This run uses the IHP SG13G2 PDK with a modified .lib file. The gates' delay, capacitance and power values were changed, so the results differ from those of the original IHP SG13G2. The other PDK files (.lef, .gds, wire RC) are unchanged.

$ cat config.mk
export PLATFORM = ihp-sg13g2
export DESIGN_NAME = start_screen_fader
export DESIGN_NICKNAME = d
export VERILOG_FILES = /design/src/rtl/oled_pkg.sv /design/src/rtl/rgb565_scale.sv /design/src/rtl/start_screen_fader.sv
export SDC_FILE = /design/constraint.sdc
export NUM_CORES = 1
export LEC_CHECK = 0
export ABC_AREA = 1
export BUFFER_PORTS_ARGS = -buffer_cell sg13g2_buf_2
export CAP_MARGIN = 30
export CORE_MARGIN = 20
export CORE_UTILIZATION = 46
export DETAILED_ROUTE_END_ITERATION = 10
export LIB_FILES = /design/modified/sg13g2_stdcell_typ_1p20V_25C.lib
export PLACE_DENSITY_LB_ADDON = 0.08
export SLEW_MARGIN = 5
export SYNTH_ARGS = -nofsm -noshare
export SYNTH_HDL_FRONTEND = slang
export SYNTH_SLANG_ARGS = --single-unit
$ cat constraint.sdc
create_clock -name clk -period 1.8 [get_ports clk]
set_input_delay 0.18 -clock clk [delete_from_list [all_inputs] [get_ports clk]]
set_output_delay 0.18 -clock clk [all_outputs]
set_load 0.02 [all_outputs]
$ cat src/rtl/oled_pkg.sv
// Shared definitions for the OLED start-screen path.
//   OLED_WIDTH / OLED_HEIGHT / OLED_PIXELS : panel geometry
//   R_* / G_* / B_*                        : RGB565 field bit positions
//   fade_state_e                           : start-screen fade sequencer states
package oled_pkg;

  localparam int OLED_WIDTH  = 96;
  localparam int OLED_HEIGHT = 64;
  localparam int OLED_PIXELS = OLED_WIDTH * OLED_HEIGHT;

  localparam int R_MSB = 15;
  localparam int R_LSB = 11;
  localparam int G_MSB = 10;
  localparam int G_LSB = 5;
  localparam int B_MSB = 4;
  localparam int B_LSB = 0;

  typedef enum logic [2:0] {
    ST_IDLE     = 3'd0,
    ST_FADE_IN  = 3'd1,
    ST_HOLD     = 3'd2,
    ST_FADE_OUT = 3'd3,
    ST_DONE     = 3'd4
  } fade_state_e;

endpackage

$ cat src/rtl/rgb565_scale.sv
// Combinational brightness scaler for one RGB565 pixel.
//   colour_in  [15:0] : source colour
//   level      [3:0]  : brightness 0..8 (8 = unchanged)
//   colour_out [15:0] : each channel = (channel * level) >> 3, truncated
module rgb565_scale
  import oled_pkg::*;
(
  input  logic [15:0] colour_in,
  input  logic [3:0]  level,
  output logic [15:0] colour_out
);

  // level never exceeds 8, so 8-bit (R/B) and 9-bit (G) products are exact
  // and the >>3 result always fits back in the original channel width.
  logic [7:0] r_prod;
  logic [8:0] g_prod;
  logic [7:0] b_prod;

  assign r_prod = {3'b000, colour_in[R_MSB:R_LSB]} * {4'b0000, level};
  assign g_prod = {3'b000, colour_in[G_MSB:G_LSB]} * {5'b00000, level};
  assign b_prod = {3'b000, colour_in[B_MSB:B_LSB]} * {4'b0000, level};

  assign colour_out = {r_prod[7:3], g_prod[8:3], b_prod[7:3]};

endmodule

$ cat src/rtl/start_screen_fader.sv
// Start-screen fader between the OLED driver and the start-screen renderer.
//   clk, rst_n       : pixel clock, async active-low reset
//   pixel_index      : row-major pixel from the driver
//   frame_begin      : one-cycle frame-start pulse
//   start_btn        : debounced start button level
//   pixel_in         : renderer colour for (x, y)
//   x, y             : combinational coordinates for the renderer
//   pixel_data       : brightness-scaled colour, registered
//   game_start       : one-cycle pulse when the fade-out finishes
//
// state       | meaning
// ------------+----------------------------------------------------------
// ST_IDLE     | black, waiting for the first frame_begin
// ST_FADE_IN  | level rises by 1 every FRAMES_PER_STEP frames; press aborts
// ST_HOLD     | full brightness until start is pressed
// ST_FADE_OUT | level falls by 1 every FRAMES_PER_STEP frames
// ST_DONE     | black, terminal until reset; game_start on first cycle
module start_screen_fader
  import oled_pkg::*;
#(
  parameter int WIDTH           = OLED_WIDTH,
  parameter int HEIGHT          = OLED_HEIGHT,
  parameter int FRAMES_PER_STEP = 4,
  parameter int MAX_LEVEL       = 8
) (
  input  logic        clk,
  input  logic        rst_n,
  input  logic [12:0] pixel_index,
  input  logic        frame_begin,
  input  logic        start_btn,
  input  logic [15:0] pixel_in,
  output logic [6:0]  x,
  output logic [5:0]  y,
  output logic [15:0] pixel_data,
  output logic        game_start
);

  localparam logic [12:0] IDX_WIDTH  = 13'(WIDTH);
  localparam logic [12:0] IDX_PIXELS = 13'(WIDTH * HEIGHT);
  localparam logic [3:0]  STEP_LAST  = 4'(FRAMES_PER_STEP - 1);
  localparam logic [3:0]  LEVEL_FULL = 4'(MAX_LEVEL);

  fade_state_e state;
  logic [3:0]  level;
  logic [3:0]  step;
  logic        btn_q;
  logic        press;
  logic        in_range;
  logic [15:0] scaled;

  assign x = 7'(pixel_index % IDX_WIDTH);
  assign y = 6'(pixel_index / IDX_WIDTH);

  assign press    = start_btn & ~btn_q;
  assign in_range = (pixel_index < IDX_PIXELS);

  rgb565_scale u_scale (
    .colour_in  (pixel_in),
    .level      (level),
    .colour_out (scaled)
  );

  always_ff @(posedge clk or negedge rst_n) begin
    if (!rst_n) begin
      state      <= ST_IDLE;
      level      <= 4'd0;
      step       <= 4'd0;
      btn_q      <= 1'b0;
      pixel_data <= 16'h0000;
      game_start <= 1'b0;
    end else begin
      btn_q      <= start_btn;
      game_start <= 1'b0;
      pixel_data <= in_range ? scaled : 16'h0000;

      unique case (state)
        ST_IDLE: begin
          if (frame_begin) begin
            state <= ST_FADE_IN;
            step  <= 4'd0;
          end
        end

        ST_FADE_IN: begin
          // a press beats a coincident frame step: fade out from where we are
          if (press) begin
            state <= ST_FADE_OUT;
            step  <= 4'd0;
          end else if (frame_begin) begin
            if (step == STEP_LAST) begin
              step  <= 4'd0;
              level <= level + 4'd1;
              if (level == LEVEL_FULL - 4'd1) state <= ST_HOLD;
            end else begin
              step <= step + 4'd1;
            end
          end
        end

        ST_HOLD: begin
          if (press) begin
            state <= ST_FADE_OUT;
            step  <= 4'd0;
          end
        end

        ST_FADE_OUT: begin
          if (frame_begin) begin
            if (step == STEP_LAST) begin
              step <= 4'd0;
              // level <= 1 also covers an abort from level 0 without wrapping
              if (level <= 4'd1) begin
                level      <= 4'd0;
                state      <= ST_DONE;
                game_start <= 1'b1;
              end else begin
                level <= level - 4'd1;
              end
            end else begin
              step <= step + 4'd1;
            end
          end
        end

        ST_DONE: begin
        end

        default: begin
          state <= ST_IDLE;
          level <= 4'd0;
          step  <= 4'd0;
        end
      endcase
    end
  end

endmodule

$ cat ihp-sg13g2_excerpts/config.mk
# Excerpt of ihp-sg13g2/config.mk
# A value set with ?= is a default, which the design's own settings replace.
export DONT_USE_CELLS += \
sg13g2_lgcp_1 \
sg13g2_sighold \
sg13g2_slgcp_1 \
sg13g2_dfrbp_2
export IO_PLACER_V ?= Metal2
export IO_PLACER_H ?= Metal3
export MIN_ROUTING_LAYER    ?= Metal2
export MAX_ROUTING_LAYER    ?= Metal5
$ cat ihp-sg13g2_excerpts/tech.lef
# Excerpt of ihp-sg13g2/lef/sg13g2_tech.lef
LAYER Metal1
  TYPE ROUTING ;
  DIRECTION HORIZONTAL ;
  PITCH 0.42 ;
  WIDTH 0.16 ;
END Metal1
LAYER Metal2
  TYPE ROUTING ;
  DIRECTION VERTICAL ;
  PITCH 0.48 ;
  WIDTH 0.20 ;
END Metal2
LAYER Metal3
  TYPE ROUTING ;
  DIRECTION HORIZONTAL ;
  PITCH 0.42 ;
  WIDTH 0.20 ;
END Metal3
LAYER Metal4
  TYPE ROUTING ;
  DIRECTION VERTICAL ;
  PITCH 0.48 ;
  WIDTH 0.20 ;
END Metal4
LAYER Metal5
  TYPE ROUTING ;
  DIRECTION HORIZONTAL ;
  PITCH 0.42 ;
  WIDTH 0.20 ;
END Metal5
# Excerpt of ihp-sg13g2/lef/sg13g2_stdcell.lef
SITE CoreSite
  CLASS CORE ;
  SIZE 0.48 BY 3.78 ;
END CoreSite
$ cat ihp-sg13g2_excerpts/setRC.tcl
# Excerpt of ihp-sg13g2/setRC.tcl
# kohm/um and pF/um, for estimates until the routed wires are extracted.
set_layer_rc -layer Metal2 -resistance 2.53519E-03 -capacitance 1.69121E-04
set_layer_rc -layer Metal3 -resistance 1.54329E-03 -capacitance 1.82832E-04
set_layer_rc -layer Metal4 -resistance 6.31424E-04 -capacitance 1.66454E-04
set_layer_rc -layer Metal5 -resistance 6.84051E-04 -capacitance 8.57431E-05
set_wire_rc -signal -resistance 2.07259E-03 -capacitance 1.73072E-04
set_wire_rc -clock -resistance 2.48603E-03 -capacitance 1.44812E-04
$ cat ihp-sg13g2_excerpts/modified/cells.lib
/* Modified .lib (not the original IHP SG13G2 values) */
/* Excerpt of the modified library that the flow read. It holds, for a selection of cell families,
   the type with the most instances after synthesis of run 1. Some cells of the worst setup path
   after synthesis of run 1 are included. Some of that path's arcs have their delay table, with only
   the index points near the path's slews and loads. Where several tables fit an arc's edges, the
   slowest sets its delay; tables that set no delay on this path are left out. The other tables are
   samples, cut to their first index points. Everything else is left out. */
/* /design/modified/sg13g2_stdcell_typ_1p20V_25C.lib (modified) */
library (sg13g2_stdcell_typ_1p20V_25C) {
  delay_model : table_lookup;
  capacitive_load_unit (1,pf);
  leakage_power_unit : "1pW";
  time_unit : "1ns";
  voltage_unit : "1V";
  nom_voltage : 1.2;
  power_lut_template (POWER_7x7ds1) {
    variable_1 : input_transition_time;
    variable_2 : total_output_net_capacitance;
  }
  lu_table_template (TIMING_DELAY_7x7ds1) {
    variable_1 : input_net_transition;
    variable_2 : total_output_net_capacitance;
  }
  power_lut_template (passive_POWER_7x1ds1) {
    variable_1 : input_transition_time;
  }
  cell (sg13g2_a21oi_1) {
    area : 9.072;
    cell_leakage_power : 132.793;
    pin (Y) {
      direction : "output";
      function : "!((A1*A2)+B1)";
      max_capacitance : 0.3;
    }
    pin (A1) {
      direction : "input";
      capacitance : 0.00286322;
    }
    pin (A2) {
      direction : "input";
      capacitance : 0.00289702;
    }
    pin (B1) {
      direction : "input";
      capacitance : 0.00273438;
    }
  }
  cell (sg13g2_a21oi_2) {
    area : 14.5152;
    pin (Y) {
      direction : "output";
      function : "!((A1*A2)+B1)";
      max_capacitance : 0.6;
      timing () {
        related_pin : "B1";
        timing_sense : negative_unate;
        timing_type : combinational;
        when : "(A1 * !A2)";
        cell_fall (TIMING_DELAY_7x7ds1) {
          index_1 ("0.0186, 0.0966");
          index_2 ("0.001, 0.0468");
          values ( \
            "0.0194394, 0.0716925", \
            "0.0382785, 0.116388" \
          );
        }
      }
    }
    pin (A1) {
      direction : "input";
      capacitance : 0.00552239;
    }
    pin (A2) {
      direction : "input";
      capacitance : 0.00577627;
    }
    pin (B1) {
      direction : "input";
      capacitance : 0.0053581;
    }
  }
  cell (sg13g2_and2_1) {
    area : 9.072;
    cell_leakage_power : 72.9333;
    pin (X) {
      direction : "output";
      function : "(A*B)";
      max_capacitance : 0.3;
      timing () {
        related_pin : "A";
        timing_sense : positive_unate;
        timing_type : combinational;
        cell_fall (TIMING_DELAY_7x7ds1) {
          index_1 ("0.0186, 0.0966, 0.174");
          index_2 ("0.001, 0.0234");
          values ( \
            "0.0417216, 0.0831005", \
            "0.0665538, 0.108964", \
            "0.0820312, 0.125628" \
          );
        }
      }
    }
    pin (A) {
      direction : "input";
      capacitance : 0.00239001;
    }
    pin (B) {
      direction : "input";
      capacitance : 0.00238395;
    }
  }
  cell (sg13g2_buf_1) {
    area : 7.2576;
    cell_leakage_power : 69.4997;
    pin (X) {
      direction : "output";
      function : "A";
      max_capacitance : 0.3;
    }
    pin (A) {
      direction : "input";
      capacitance : 0.00217285;
    }
  }
  cell (sg13g2_buf_4) {
    area : 14.5152;
    pin (X) {
      direction : "output";
      function : "A";
      max_capacitance : 1.2;
      timing () {
        related_pin : "A";
        timing_sense : positive_unate;
        timing_type : combinational;
        cell_fall (TIMING_DELAY_7x7ds1) {
          index_1 ("0.0186, 0.0966, 0.174");
          index_2 ("0.001, 0.0936");
          values ( \
            "0.0543268, 0.110182", \
            "0.0868652, 0.143598", \
            "0.108337, 0.166884" \
          );
        }
      }
    }
    pin (A) {
      direction : "input";
      capacitance : 0.00355406;
    }
  }
  cell (sg13g2_dfrbpq_1) {
    area : 48.9888;
    cell_leakage_power : 474.78;
    pin (Q) {
      direction : "output";
      function : "IQ";
      max_capacitance : 0.3;
      timing () {
        related_pin : "CLK";
        timing_sense : non_unate;
        timing_type : rising_edge;
        cell_rise (TIMING_DELAY_7x7ds1) {
          index_1 ("0.0186, 0.0966");
          index_2 ("0.001, 0.0234");
          values ( \
            "0.15006, 0.212694", \
            "0.186128, 0.249314" \
          );
        }
      }
    }
    pin (CLK) {
      direction : "input";
      capacitance : 0.00312974;
      internal_power () {
        rise_power (passive_POWER_7x1ds1) {
          index_1 ("0.0186, 0.0966");
          values ( \
            "0.00740136, 0.00714254" \
          );
        }
      }
    }
    pin (D) {
      direction : "input";
      capacitance : 0.00160417;
    }
    pin (RESET_B) {
      direction : "input";
      capacitance : 0.00574793;
    }
    ff (IQ,IQN) {
      clear : "RESET_B'";
      clocked_on : "CLK";
      next_state : "D";
    }
  }
  cell (sg13g2_inv_1) {
    area : 5.4432;
    cell_leakage_power : 33.3917;
    pin (Y) {
      direction : "output";
      function : "!(A)";
      max_capacitance : 0.3;
      timing () {
        related_pin : "A";
        timing_sense : negative_unate;
        timing_type : combinational;
        cell_rise (TIMING_DELAY_7x7ds1) {
          index_1 ("0.0186, 0.0966");
          index_2 ("0.001, 0.0234, 0.039");
          values ( \
            "0.0201534, 0.083199, 0.125574", \
            "0.0390367, 0.124831, 0.168895" \
          );
        }
      }
    }
    pin (A) {
      direction : "input";
      capacitance : 0.00349829;
    }
  }
  cell (sg13g2_nand2_1) {
    area : 7.2576;
    cell_leakage_power : 79.6207;
    pin (Y) {
      direction : "output";
      function : "!(A*B)";
      max_capacitance : 0.3;
    }
    pin (A) {
      direction : "input";
      capacitance : 0.00251076;
    }
    pin (B) {
      direction : "input";
      capacitance : 0.00259096;
    }
  }
  cell (sg13g2_nand2_2) {
    area : 10.8864;
    pin (Y) {
      direction : "output";
      function : "!(A*B)";
      max_capacitance : 0.6;
      timing () {
        related_pin : "B";
        timing_sense : negative_unate;
        timing_type : combinational;
        cell_fall (TIMING_DELAY_7x7ds1) {
          index_1 ("0.0186, 0.0966");
          index_2 ("0.001, 0.0468, 0.078");
          values ( \
            "0.0375646, 0.149167, 0.223638", \
            "0.0642382, 0.190571, 0.265844" \
          );
        }
      }
    }
    pin (A) {
      direction : "input";
      capacitance : 0.00486471;
    }
    pin (B) {
      direction : "input";
      capacitance : 0.00497042;
    }
  }
  cell (sg13g2_nor2_1) {
    area : 7.2576;
    cell_leakage_power : 55.5587;
    pin (Y) {
      direction : "output";
      function : "!(A+B)";
      max_capacitance : 0.3;
      timing () {
        related_pin : "B";
        timing_sense : negative_unate;
        timing_type : combinational;
        cell_fall (TIMING_DELAY_7x7ds1) {
          index_1 ("0.0186, 0.0966");
          index_2 ("0.001, 0.0234, 0.039");
          values ( \
            "0.0171122, 0.0575177, 0.0844046", \
            "0.0336933, 0.0934292, 0.122609" \
          );
        }
      }
      internal_power () {
        related_pin : "B";
        rise_power (POWER_7x7ds1) {
          index_1 ("0.0186, 0.0966");
          index_2 ("0.001, 0.0234");
          values ( \
            "0.00128822, 0.00152917", \
            "0.00124011, 0.00138309" \
          );
        }
      }
    }
    pin (A) {
      direction : "input";
      capacitance : 0.00346638;
    }
    pin (B) {
      direction : "input";
      capacitance : 0.00332773;
    }
  }
  cell (sg13g2_o21ai_1) {
    area : 9.072;
    cell_leakage_power : 132.972;
    pin (Y) {
      direction : "output";
      function : "!((A1+A2)*B1)";
      max_capacitance : 0.3;
      timing () {
        related_pin : "A2";
        timing_sense : negative_unate;
        timing_type : combinational;
        cell_fall (TIMING_DELAY_7x7ds1) {
          index_1 ("0.0186, 0.0966, 0.174");
          index_2 ("0.001, 0.0234, 0.039");
          values ( \
            "0.0267392, 0.0908976, 0.134545", \
            "0.0425446, 0.114744, 0.158955", \
            "0.0511845, 0.134403, 0.18071" \
          );
        }
      }
      internal_power () {
        related_pin : "B1";
        rise_power (POWER_7x7ds1) {
          index_1 ("0.0186, 0.0966");
          index_2 ("0.001, 0.0234");
          values ( \
            "0.0009839, 0.00128227", \
            "0.000894797, 0.00114514" \
          );
        }
      }
    }
    pin (A1) {
      direction : "input";
      capacitance : 0.00313554;
    }
    pin (A2) {
      direction : "input";
      capacitance : 0.00310676;
    }
    pin (B1) {
      direction : "input";
      capacitance : 0.00298496;
    }
  }
  cell (sg13g2_or2_1) {
    area : 9.072;
    cell_leakage_power : 72.3838;
    pin (X) {
      direction : "output";
      function : "(A+B)";
      max_capacitance : 0.3;
      timing () {
        related_pin : "B";
        timing_sense : positive_unate;
        timing_type : combinational;
        cell_fall (TIMING_DELAY_7x7ds1) {
          index_1 ("0.0186, 0.0966");
          index_2 ("0.001, 0.0234");
          values ( \
            "0.0774147, 0.135716", \
            "0.106179, 0.165259" \
          );
        }
      }
    }
    pin (A) {
      direction : "input";
      capacitance : 0.00316;
    }
    pin (B) {
      direction : "input";
      capacitance : 0.00294031;
    }
  }
  cell (sg13g2_xnor2_1) {
    area : 14.5152;
    cell_leakage_power : 120.756;
    pin (Y) {
      direction : "output";
      function : "!(A^B)";
      max_capacitance : 0.3;
    }
    pin (A) {
      direction : "input";
      capacitance : 0.00567801;
    }
    pin (B) {
      direction : "input";
      capacitance : 0.00513919;
    }
  }
  cell (sg13g2_xor2_1) {
    area : 14.5152;
    pin (X) {
      direction : "output";
      function : "(A^B)";
      max_capacitance : 0.3;
      timing () {
        related_pin : "B";
        timing_sense : positive_unate;
        timing_type : combinational;
        when : "!A";
        cell_rise (TIMING_DELAY_7x7ds1) {
          index_1 ("0.0186, 0.0966, 0.174");
          index_2 ("0.001, 0.0234, 0.039");
          values ( \
            "0.0913277, 0.248083, 0.356505", \
            "0.129535, 0.28894, 0.39828", \
            "0.155511, 0.315009, 0.424336" \
          );
        }
      }
    }
    pin (A) {
      direction : "input";
      capacitance : 0.00580272;
    }
    pin (B) {
      direction : "input";
      capacitance : 0.00518697;
    }
  }
}
# results with the modified .lib
Cells and area after synthesis of run 1, for the excerpt's cell types
{"cell": "nor2_1", "n": 116, "total_area_um2": 841.9}
{"cell": "inv_1", "n": 76, "total_area_um2": 413.7}
{"cell": "o21ai_1", "n": 52, "total_area_um2": 471.7}
{"cell": "nand2_1", "n": 52, "total_area_um2": 377.4}
{"cell": "dfrbpq_1", "n": 29, "total_area_um2": 1420.7}
{"cell": "a21oi_1", "n": 18, "total_area_um2": 163.3}
{"cell": "and2_1", "n": 18, "total_area_um2": 163.3}
{"cell": "xnor2_1", "n": 14, "total_area_um2": 203.2}
{"cell": "xor2_1", "n": 14, "total_area_um2": 203.2}
{"cell": "nand2_2", "n": 7, "total_area_um2": 76.2}
{"cell": "buf_1", "n": 7, "total_area_um2": 50.8}
{"cell": "buf_4", "n": 3, "total_area_um2": 43.5}
{"cell": "or2_1", "n": 3, "total_area_um2": 27.2}
{"cell": "a21oi_2", "n": 1, "total_area_um2": 14.5}
{"cell": "other types (20)", "n": 117, "total_area_um2": 1210.1}
{"cell": "all cells", "n": 527, "total_area_um2": 5680.8}

Cell delays on the worst setup path before layout of run 1
Ideal clock, no wire load.
{"block": "synth_launch", "path_kind": "input to output", "input_arrival_ns": 0.1800}
{"cell": "nand2_2", "pins": "B to Y", "edges": "rise to fall", "in_slew_ns": 0.0000, "fanout": 2, "load_cap_pF": 0.0102, "cell_delay_ns": 0.0529}
{"cell": "buf_4", "pins": "A to X", "edges": "fall to fall", "in_slew_ns": 0.0445, "fanout": 10, "load_cap_pF": 0.0286, "cell_delay_ns": 0.0819}
{"cell": "o21ai_1", "pins": "B1 to Y", "edges": "fall to rise", "in_slew_ns": 0.0324, "fanout": 2, "load_cap_pF": 0.0088, "cell_delay_ns": 0.0400}
{"cell": "xor2_1", "pins": "B to X", "edges": "rise to rise", "in_slew_ns": 0.0834, "fanout": 2, "load_cap_pF": 0.0062, "cell_delay_ns": 0.1604}
{"cell": "nor2b_1", "pins": "A to Y", "edges": "rise to fall", "in_slew_ns": 0.0970, "fanout": 3, "load_cap_pF": 0.0117, "cell_delay_ns": 0.0623}
{"cell": "a21oi_1", "pins": "B1 to Y", "edges": "fall to rise", "in_slew_ns": 0.0443, "fanout": 2, "load_cap_pF": 0.0068, "cell_delay_ns": 0.0860}
{"cell": "nor2_1", "pins": "B to Y", "edges": "rise to fall", "in_slew_ns": 0.0841, "fanout": 2, "load_cap_pF": 0.0065, "cell_delay_ns": 0.0449}
{"cell": "nor2b_1", "pins": "A to Y", "edges": "fall to rise", "in_slew_ns": 0.0324, "fanout": 2, "load_cap_pF": 0.0067, "cell_delay_ns": 0.0574}
{"cell": "o21ai_1", "pins": "A2 to Y", "edges": "rise to fall", "in_slew_ns": 0.0590, "fanout": 4, "load_cap_pF": 0.0120, "cell_delay_ns": 0.0684}
{"cell": "nor2_1", "pins": "B to Y", "edges": "fall to rise", "in_slew_ns": 0.0627, "fanout": 1, "load_cap_pF": 0.0055, "cell_delay_ns": 0.0596}
{"cell": "a21oi_2", "pins": "B1 to Y", "edges": "rise to fall", "in_slew_ns": 0.0556, "fanout": 3, "load_cap_pF": 0.0087, "cell_delay_ns": 0.0392}
{"cell": "or2_1", "pins": "B to X", "edges": "fall to fall", "in_slew_ns": 0.0525, "fanout": 2, "load_cap_pF": 0.0072, "cell_delay_ns": 0.1061}
{"cell": "and2_1", "pins": "A to X", "edges": "fall to fall", "in_slew_ns": 0.0365, "fanout": 3, "load_cap_pF": 0.0094, "cell_delay_ns": 0.0630}
{"cell": "nor3_1", "pins": "C to Y", "edges": "fall to rise", "in_slew_ns": 0.0298, "fanout": 1, "load_cap_pF": 0.0034, "cell_delay_ns": 0.0626}
{"cell": "nor2b_1", "pins": "A to Y", "edges": "rise to fall", "in_slew_ns": 0.0657, "fanout": 1, "load_cap_pF": 0.0032, "cell_delay_ns": 0.0323}
{"cell": "nor2_1", "pins": "B to Y", "edges": "fall to rise", "in_slew_ns": 0.0210, "fanout": 1, "load_cap_pF": 0.0200, "cell_delay_ns": 0.1161}
{"block": "synth_capture", "t_arrival_ns": 1.3130, "t_required_ns": 1.6200, "path_slack_ns": 0.3070}

# results with the modified .lib
==> results of run 1 <==
[critical path, cell delays in order]
cell	delay, ps
buf_2	60
and2_1	70
o21ai_1	90
xor2_1	230
nor2b_2	70
nor3_2	80
nor2_1	50
nor2b_1	60
o21ai_1	90
nor2_1	70
a21oi_2	40
or2_1	110
and2_1	80
nor3_1	70
nor2b_1	40
nor2_1	40
buf_2	90
[logic make-up (layout without fill, tap and decap cells)]
logic type             after synthesis  count (layout)  share of synthesized area [%]
AO/OA/AOI/OAI                       78              78                           12.9
XOR/XNOR                            28              28                           7.15
buffers and inverters               96             164                           11.5
flip-flops                          29              29                           25.0
AND/OR/NAND/NOR                    296             296                           43.4
[state kept, by name (all words and copies together) (netlist names)]
signal      cells
pixel_data     16
level           4
step            4
state           3
btn_q           1
game_start      1
[power by group through the flow]
stage	logic (uW)	clock network, uW	registers [uW]
finish	1330	305	835
global route	1520	353	848
CTS	1330	318	832
detailed placement	1320	0	838
global placement	1300	0	835
floorplan	979	0	886
[layout by cell type (no fill, tap or decap)]
master	Yosys	final
buf_2	2	55
and2_1	18	18
and3_1	1	1
o21ai_1	52	52
nand4_1	2	2
a221oi_1	1	1
buf_1	7	14
a21oi_2	1	2
inv_1	76	79
and2_2	1	1
nor2b_1	26	25
nor2b_2	8	9
nand2_1	52	51
inv_4	1	1
nor3_1	48	47
nand3b_1	1	1
inv_8	1	1
nor3_2	2	3
a22oi_1	3	3
xnor2_1	14	14
a21oi_1	18	17
nor2_1	116	114
xor2_1	14	14
buf_4	3	10
dfrbpq_1	29	26
nand3_1	1	1
nand2_2	7	8
nor2_2	9	11
dfrbpq_2	0	3
nand2b_1	1	1
a21o_1	3	3
or2_1	3	3
inv_2	4	4
[path summary, 6_finish.rpt]
path                                   to  slack (ps)  cells after the start
setup / recovery                     x[6]          90                     17
hold / removal                      btn_q          70                      1
setup reg to reg           pixel_data[10]         200                     20
hold reg to reg                   step[0]         270                      2
max in group asynchronous   pixel_data[0]        1130                      3
min in group asynchronous   pixel_data[5]         210                      1
[timing repair]
item                       in CTS  in global routing
setup endpoints to repair       0                  5
setup buffers                   0                  6
resized for setup               0                  9
[cell type report]
cell class,instances,area [um2]
fill,747,5440
multi-input combinational,402,3630
sequential,29,1430
timing repair buffer,70,615
inverter,82,472
clock buffer,9,131
clock inverter,3,16.3
[through the flow]
step | total power, uW | worst slack (ps) | area, um2
5_1_grt | 2720 | -29.9 | 6290
3_5_place_dp | 2160 | 90.6 | 6070
6_report | 2470 | 90.7 | 6290
2_1_floorplan | 1860 | 307 | 5680
4_1_cts | 2480 | 84.8 | 6220
3_3_place_gp | 2130 | 164 | 6070
[routing by layer]
metal | share of wire (%) | up-vias
Metal1 | - | 1804
Metal2 | 56 | 1390
Metal3 | 41 | 47
Metal4 | 2.7 | 0
Metal5 | 0 | -
==> results.sh, run 1 <==
export IMPL_synth_top_cell_area_share_pct=25.0
export IMPL_ys_flop_type="dfrbpq_1"
export IMPL_grt_max_degree=9
export IMPL_max_slew_margin_pct=88.9
export IMPL_dieArea_um2=22800
export IMPL_max_cap_viol_count=0
export IMPL_area_delta_synth_final_pct=10.8
export IMPL_worstMarginPinSlew_ps=278
export IMPL_routabilityCongestion=0.486
export IMPL_setup_viol=0
export IMPL_grt_pass1_wl_um=16700
export IMPL_use_metal4_pct=0.0205
export IMPL_first_pass_iters=4
export IMPL_fin_cells=595
export IMPL_drive_above_1_share_pct=18.2
export IMPL_tap_cells=0
export IMPL_cts_hold_repair_buffers=0
export IMPL_drcViolationCount=0
export IMPL_wl_per_cell_um=17.6
export IMPL_hold_path_class="in2reg"
export IMPL_die_w_um=151
export IMPL_dp_hpwl_um=8760
export IMPL_drv_slew=0
export IMPL_ir_worst_vdd_mv=3.91
export IMPL_antenna_cells=0
export IMPL_outcome="finished, final reports clean"
export IMPL_cts_path_max_buffers=2
export IMPL_worstPathRequired_ps=1620
export IMPL_hold_path_startpoint="start_btn"
export IMPL_first_global_vias=3060
export IMPL_wl_metal2_um=5870
export IMPL_syn_inst=527
export IMPL_antenna_found_initial=0
export IMPL_yosys_top_cells_count="nor2_1 (116), inv_1 (76), nand2_1 (52), o21ai_1 (52), nor3_1 (48)"
export IMPL_die_h_um=151
export IMPL_clk_latency_ps=190
export IMPL_hold_violations=0
export IMPL_grt_ovfl_total=0
export IMPL_p_int_uw=1280
export IMPL_cts_sinks=29
export IMPL_yosysWarnings=1
export IMPL_cts_root_buf="buf_4"
export IMPL_grtUsagemetal3_pct=10.0
export IMPL_hold_slack_ps=74.2
export IMPL_p_clk_share_pct=12.4
export IMPL_io_pins=63
export IMPL_critPathKind="in2out"
export IMPL_synth_most_common_cell="nor2_1"
export IMPL_via_per_inst=5.45
export IMPL_drv_fanout=0
export IMPL_grt_util_metal2_pct=16.1
export IMPL_switching_share_pct=48.0
export IMPL_worstPathArrival_ps=1530
export IMPL_combPwrFrac_pct=53.9
export IMPL_routed_wirelength_um=10500
export IMPL_busiest_layer="Metal2"
export IMPL_synth_seq_cells=29
export IMPL_start_kind="input port"
export IMPL_synthTopCellsByArea="dfrbpq_1 (25%), nor2_1 (15%), o21ai_1 (8.3%), nor3_1 (7.7%), inv_1 (7.3%)"
export IMPL_place_inst=577
export IMPL_dr_wl_metal4_um=280
export IMPL_syn_area_um2=5680
export IMPL_cts_tree="built"
export IMPL_finalSetupTns_ps=0
export IMPL_max_freq_mhz=585
export IMPL_fin_nets=627
export IMPL_timing_rr_start="level[2]"
export IMPL_period_needed_ps=1710
export IMPL_rows=28
export IMPL_power_switching_uw=1190
export IMPL_yosys_area_top_type="dfrbpq_1"
export IMPL_grtUsageTotal_pct=6.37
export IMPL_clock_skew_ps=3.15
export IMPL_synth_net_count=560
export IMPL_metal3_length_um=4340
export IMPL_drtIter0Drc=137
export IMPL_crit_path_max_fanout=4
export IMPL_p_per_area_nw_per_um2=393
export IMPL_num_vias=3241
export IMPL_ys_types=34
export IMPL_numCtsBuffers=9
export IMPL_cts_htree_levels=3
export IMPL_synth_avg_cell_area_um2=10.8
export IMPL_fin_util_pct=53.6
export IMPL_start_util_pct=48.4
export IMPL_final_period_utilization_pct=95.0
export IMPL_cts_reportedPaths_clkPinSlew_ps=30
export IMPL_leakage_uw=0.249
export IMPL_port_buffers=52
export IMPL_ant_nets=0
export IMPL_setup_worst_path_start="pixel_index[10]"
export IMPL_seqPwrFrac_pct=33.8
export IMPL_seq_area_frac_synth_pct=25.0
export IMPL_setup_worst_path_end_class="output pin"
export IMPL_core_area_um2=11700
No activity file was read; power rests on OpenSTA's default activity.
==> run 2: changes to the inputs <==
PLACE_DENSITY = 0.79   (was unset)
PLACE_DENSITY_LB_ADDON = unset   (was 0.08)
# results with the modified .lib
==> run 2 against run 1 <==
  * Core utilization is 0.077 points lower
  * Critical path type unchanged
  * Highest routed layer unchanged
  * Count of clock-buffer cells in the layout is the same
  * Sequential power hardly changed
  * Setup slack better by 31 ps
  * First-iteration DRC count is 6.6% lower
  * Sequential share of layout area barely moved
  * Critical path depth decreased by 1
  * Power up 0.32%
==> results.sh, run 2 (synthesis results as in run 1) <==
export IMPL_wl_per_cell_um=17.8
export IMPL_grt_max_degree=9
export IMPL_first_pass_iters=4
export IMPL_ir_worst_vdd_mv=7.07
export IMPL_outcome="finished, final reports clean"
export IMPL_finalSetupTns_ps=0
export IMPL_r2r_end="pixel_data[3]"
export IMPL_drtIter0Drc=128
export IMPL_first_global_vias=3145
export IMPL_placed_cell_area_um2=6070
export IMPL_worstPathRequired_ps=1620
export IMPL_fin_nets=626
export IMPL_hold_path_startpoint="start_btn"
export IMPL_antenna_cells=0
export IMPL_timing_rr_start="level[2]"
export IMPL_drcViolationCount=0
export IMPL_drive_above_1_share_pct=18.0
export IMPL_routabilityCongestion=0.497
export IMPL_p_per_area_nw_per_um2=395
export IMPL_cts_sinks=29
export IMPL_die_w_um=151
export IMPL_cts_hold_repair_buffers=0
export IMPL_final_period_utilization_pct=93.2
export IMPL_wl_metal2_um=6250
export IMPL_numCtsBuffers=9
export IMPL_r2r_cells=20
export IMPL_core_area_um2=11700
export IMPL_routed_wirelength_um=10600
export IMPL_r2r_slack_ps=200
export IMPL_setup_ws_ps=122
export IMPL_final_common_cell="nor2_1"
export IMPL_finalInstanceArea_um2=6290
export IMPL_crit_path_max_fanout=3
export IMPL_ant_nets=0
export IMPL_dp_hpwl_um=8860
export IMPL_hold_path_class="in2reg"
export IMPL_drv_slew=0
export IMPL_grt_pass1_wl_um=17400
export IMPL_worstMarginPinSlew_ps=245
export IMPL_maxUsedRoutingLayer="Metal4"
export IMPL_largest_register_ffs=16
export IMPL_final_cell_mix="nor2_1 (113), inv_1 (79), buf_2 (54)"
export IMPL_max_cap_viol_count=0
export IMPL_die_h_um=151
export IMPL_setup_worst_path_end_class="output pin"
export IMPL_hold_violations=0
export IMPL_rows=28
export IMPL_place_inst=577
export IMPL_tap_cells=0
export IMPL_leakage_uw=0.252
export IMPL_clock_skew_ps=4.77
export IMPL_cts_path_max_buffers=2
export IMPL_clk_latency_ps=190
export IMPL_start_util_pct=48.4
export IMPL_start_kind="input port"
export IMPL_period_needed_ps=1680
export IMPL_top_register="pixel_data"
export IMPL_setup_viol=0
export IMPL_worstPathArrival_ps=1500
export IMPL_dp_slack_ps=100
export IMPL_cts_tree="built"
export IMPL_grtUsageTotal_pct=6.51
export IMPL_dieArea_um2=22800
export IMPL_hold_path_depth=1
export IMPL_fin_util_pct=53.6
export IMPL_dr_wl_metal4_um=443
export IMPL_port_buffers=52
export IMPL_cts_reportedPaths_clkPinSlew_ps=30
export IMPL_io_pins=63
export IMPL_reg_top3="pixel_data x16, level x4, step x4"
export IMPL_metal3_length_um=3900
export IMPL_antenna_found_initial=0
export IMPL_whs_endpoint="btn_q"
export IMPL_cts_htree_levels=3
export IMPL_via_per_inst=5.44
export IMPL_area_delta_synth_final_pct=10.6
export IMPL_num_vias=3230
export IMPL_cts_root_buf="buf_4"
export IMPL_drv_fanout=0
export IMPL_grt_ovfl_total=0
export IMPL_fin_cells=594
export IMPL_max_freq_mhz=596
export IMPL_max_slew_margin_pct=90.2
export IMPL_critPathKind="in2out"
-- run 2: timing repair --
action | in CTS | in global routing
resized for setup | 0 | 9
setup endpoints to repair | 0 | 8
setup buffers | 0 | 5
-- run 2: power by group --
part           internal [uW]  switching [uW]  total [uW]
Sequential               772            60.3         832
Clock                    131             170         301
Combinational            379             967        1350
-- run 2: routing by layer --
| layer | track usage (%) | vias up |
|---|---|---|
| Metal2 | 18.0 | 1349 |
| Metal1 | - | 1799 |
| Metal5 | 0 | - |
| Metal4 | 0.0410 | 0 |
| Metal3 | 9.05 | 82 |
-- run 2: worst max-delay path: stages --
cell and delay [ps]:
buf_2 60, and2_1 60, o21ai_1 90, xor2_1 200
buf_1 100, a21oi_2 70, nor2_2 70, nor2b_2 40
o21ai_1 110, nor2_1 50, a21oi_2 80, or2_1 90
and2_1 90, o21ai_1 40, o21ai_1 60, buf_2 100
-- run 2: layout make-up --
class                           count  area, um2
Multi-Input combinational cell    402       3640
Clock inverter                      3       16.3
Timing Repair Buffer               69        606
Fill cell                         731       5450
Clock buffer                        9        131
Sequential cell                    29       1420
Inverter                           82        472
-- run 2: per-stage QoR --
step,hold slack [ps],total power (uW)
floorplan,211,1860
global placement,256,2120
detailed placement,262,2170
CTS,68.1,2480
global route,59.1,2720
finish,79.2,2480
-- run 2: how the worst max path moves through the flow --
stage	slack, ps	cells after the start	end	startpoint
2_1_floorplan	310	16	x[6]	pixel_index[12]
3_3_place_gp	180	17	x[5]	pixel_index[12]
3_5_place_dp	100	17	x[5]	pixel_index[12]
4_1_cts	90	17	x[5]	pixel_index[12]
5_1_grt	-30	16	x[5]	pixel_index[10]
6_report	120	16	x[5]	pixel_index[10]
==> run 3: changes to the inputs <==
ABC_AREA = unset   (was 1)
PLACE_DENSITY = 0.78   (was 0.79)
# results with the modified .lib
==> run 3 against run 2 <==
  * Highest routed layer is now Metal5
  * Critical path depth shrank 5
  * Global-route usage grew 0.71 points
  * Non-clock buffer count grew 52
  * Largest cell class unchanged
  * Fmax shrank 1.3%
  * Power grew 20%
  * Hold slack lost 6.9 ps
  * Via count grew 32%
  * Largest power group unchanged
  * Sequential share of layout area shrank 3.8 points
  * First-iteration DRC count grew 96%
  * Critical endpoint is now pixel_data[3]
  * Clock skew is essentially flat
  * Synthesized cell count grew 11%
  * Routed wire length grew 35%
==> results.sh, run 3 <==
export IMPL_fin_nets=693
export IMPL_drv_slew=0
export IMPL_hold_path_startpoint="start_btn"
export IMPL_synth_net_count=620
export IMPL_hold_violations=0
export IMPL_die_h_um=164
export IMPL_period_needed_ps=1700
export IMPL_cts_reportedPaths_clkPinSlew_ps=40
export IMPL_p_total_uw=2970
export IMPL_via_per_inst=6.43
export IMPL_drive_above_1_share_pct=11.3
export IMPL_use_metal4_pct=0
export IMPL_hold_path_class="in2reg"
export IMPL_r2r_cells=11
export IMPL_routed_wirelength_um=14300
export IMPL_synth_avg_cell_area_um2=12.0
export IMPL_setup_viol=0
export IMPL_synthTopCellsByArea="dfrbpq_1 (20%), xnor2_1 (7.6%), o21ai_1 (7.6%), nand2_1 (6.2%), nor2_1 (5.0%)"
export IMPL_cts_root_buf="buf_4"
export IMPL_worstMarginPinSlew_ps=280
export IMPL_core_area_um2=14900
export IMPL_num_vias=4251
export IMPL_start_kind="flop"
export IMPL_yosys_area_top_type="dfrbpq_1"
export IMPL_synth_top_cell_area_share_pct=20.1
export IMPL_max_freq_mhz=588
export IMPL_grt_ovfl_total=0
export IMPL_routabilityCongestion=0.510
export IMPL_yosys_top_cells_count="nand2_1 (60), o21ai_1 (59), nor2_1 (49), buf_1 (38), xnor2_1 (37)"
export IMPL_antenna_found_initial=0
export IMPL_cts_path_max_buffers=2
export IMPL_max_cap_viol_count=0
export IMPL_syn_inst=587
export IMPL_cts_sinks=29
export IMPL_ys_types=35
export IMPL_grtUsageTotal_pct=7.23
export IMPL_busiest_layer="Metal2"
export IMPL_worstPathArrival_ps=1780
export IMPL_first_pass_iters=4
export IMPL_grt_max_degree=9
export IMPL_synth_seq_cells=29
export IMPL_grt_pass1_wl_um=23000
export IMPL_ant_nets=0
export IMPL_numCtsBuffers=9
export IMPL_finalInstanceArea_um2=7560
export IMPL_ys_flop_type="dfrbpq_1"
export IMPL_final_cell_mix="buf_1 (62), nand2_1 (60), o21ai_1 (59), buf_2 (59), nor2_1 (49)"
export IMPL_hold_path_depth=1
export IMPL_finalSetupTns_ps=0
export IMPL_worstPathRequired_ps=1880
export IMPL_placed_cell_area_um2=7360
export IMPL_top_register="pixel_data"
export IMPL_max_slew_margin_pct=88.8
export IMPL_clock_skew_ps=4.88
export IMPL_cts_htree_levels=3
export IMPL_syn_area_um2=7060
export IMPL_port_buffers=52
export IMPL_setup_worst_path_end_class="flop"
export IMPL_largest_register_ffs=16
export IMPL_r2r_end="pixel_data[3]"
export IMPL_crit_path_max_fanout=8
export IMPL_grt_util_metal2_pct=19.6
export IMPL_outcome="finished, final reports clean"
export IMPL_wl_per_cell_um=21.7
export IMPL_rows=32
export IMPL_dieArea_um2=26900
export IMPL_fin_cells=661
export IMPL_cts_tree="built"
export IMPL_r2r_slack_ps=100
export IMPL_final_common_cell="buf_1"
export IMPL_final_period_utilization_pct=94.5
export IMPL_area_delta_synth_final_pct=7.12
export IMPL_clk_latency_ps=190
export IMPL_critPathKind="reg2reg"
export IMPL_synth_most_common_cell="nand2_1"
export IMPL_place_inst=643
export IMPL_drtIter0Drc=251
export IMPL_drcViolationCount=0
export IMPL_leakage_uw=0.341
export IMPL_timing_rr_start="level[2]"
export IMPL_reg_top3="pixel_data x16, level x4, step x4"
export IMPL_metal3_length_um=5790
export IMPL_grtUsagemetal3_pct=10.4
export IMPL_seq_area_frac_synth_pct=20.1
export IMPL_tap_cells=0
export IMPL_drv_fanout=0
export IMPL_yosysWarnings=1
export IMPL_p_per_area_nw_per_um2=393
export IMPL_wl_metal2_um=7860
export IMPL_ir_worst_vdd_mv=7.92
export IMPL_dp_hpwl_um=11500
export IMPL_die_w_um=164
export IMPL_antenna_cells=0
export IMPL_whs_endpoint="btn_q"
export IMPL_dr_wl_metal4_um=662
export IMPL_start_util_pct=47.3
export IMPL_first_global_vias=3963
export IMPL_io_pins=63
## run 3: cell count changes after synthesis, moves of 19 or more
cell,delta
inv_1,-56
nor3_1,-34
a22oi_1,+19
nor2_1,-67
xnor2_1,+23
buf_1,+31
nand3_1,+19
## run 3: how the worst max path moves through the flow
| stage | from | to | slack, ps | cells past startpoint |
|---|---|---|---|---|
| 3_5_place_dp | level[2] | pixel_data[3] | 100 | 10 |
| 3_3_place_gp | level[3] | pixel_data[4] | 170 | 9 |
| 5_1_grt | level[2] | pixel_data[9] | -40 | 9 |
| 2_1_floorplan | level[3] | pixel_data[9] | 260 | 9 |
| 6_report | level[2] | pixel_data[3] | 100 | 11 |
| 4_1_cts | level[2] | pixel_data[3] | 90 | 10 |
## run 3: stage by stage
| step | setup WS, ps | hold WS, ps | util (%) |
|---|---|---|---|
| after floorplan | 265 | 211 | - |
| after global placement | 174 | 270 | 49.3 |
| after detailed placement | 104 | 272 | 49.3 |
| after CTS | 89.6 | 61.7 | 50.3 |
| after global routing | -39.1 | 49.8 | 50.7 |
| final | 99.8 | 72.3 | 50.7 |
## run 3: cell type report
type                    instances  area, um2
fillers                       942       7360
multi-input cells             478       4890
flip-flops and latches         29       1420
repair buffers                121        985
clock buffers                   9        131
inverters                      21        116
clock inverters                 3       16.3
## run 3: where the power goes
group	switching, uW	internal [uW]
clock network	175	131
registers	79.9	781
logic	1200	596
## run 3: kinds of logic (layout without fill, tap and decap cells)
family	after synthesis	in the layout	share of synthesized area, %
and+or+nand+nor	271	271	34.3
AOI/OAI and AO/OA	145	145	21.1
xor gates and xnor gates	48	48	9.87
DFF	29	29	20.1
muxes	14	14	3.88
buffers and inverters	80	154	10.6
## run 3: per-layer routing
metal | up-vias | part of all wire (%)
Metal3 | 149 | 40
Metal4 | 2 | 4.6
Metal2 | 1915 | 55
Metal5 | - | 0.035
Metal1 | 2185 | -
## run 3: timing repair
action | in CTS | in global routing
setup buffers | 0 | 6
gates resized for setup | 0 | 3
endpoints found under the setup margin | 0 | 7
hold buffers | 0 | 0
hold endpoints to repair | 0 | 0
## run 3: critical path, stage by stage, from the launching register on
cell      delay (ps)
dfrbpq_1         240
buf_2            130
buf_1            120
and2_1           130
nand3_1          120
a21oi_1          180
xnor2_1          210
nor2_1            60
a221oi_1         140
buf_2            110
a21oi_1           70
nor3_1            80
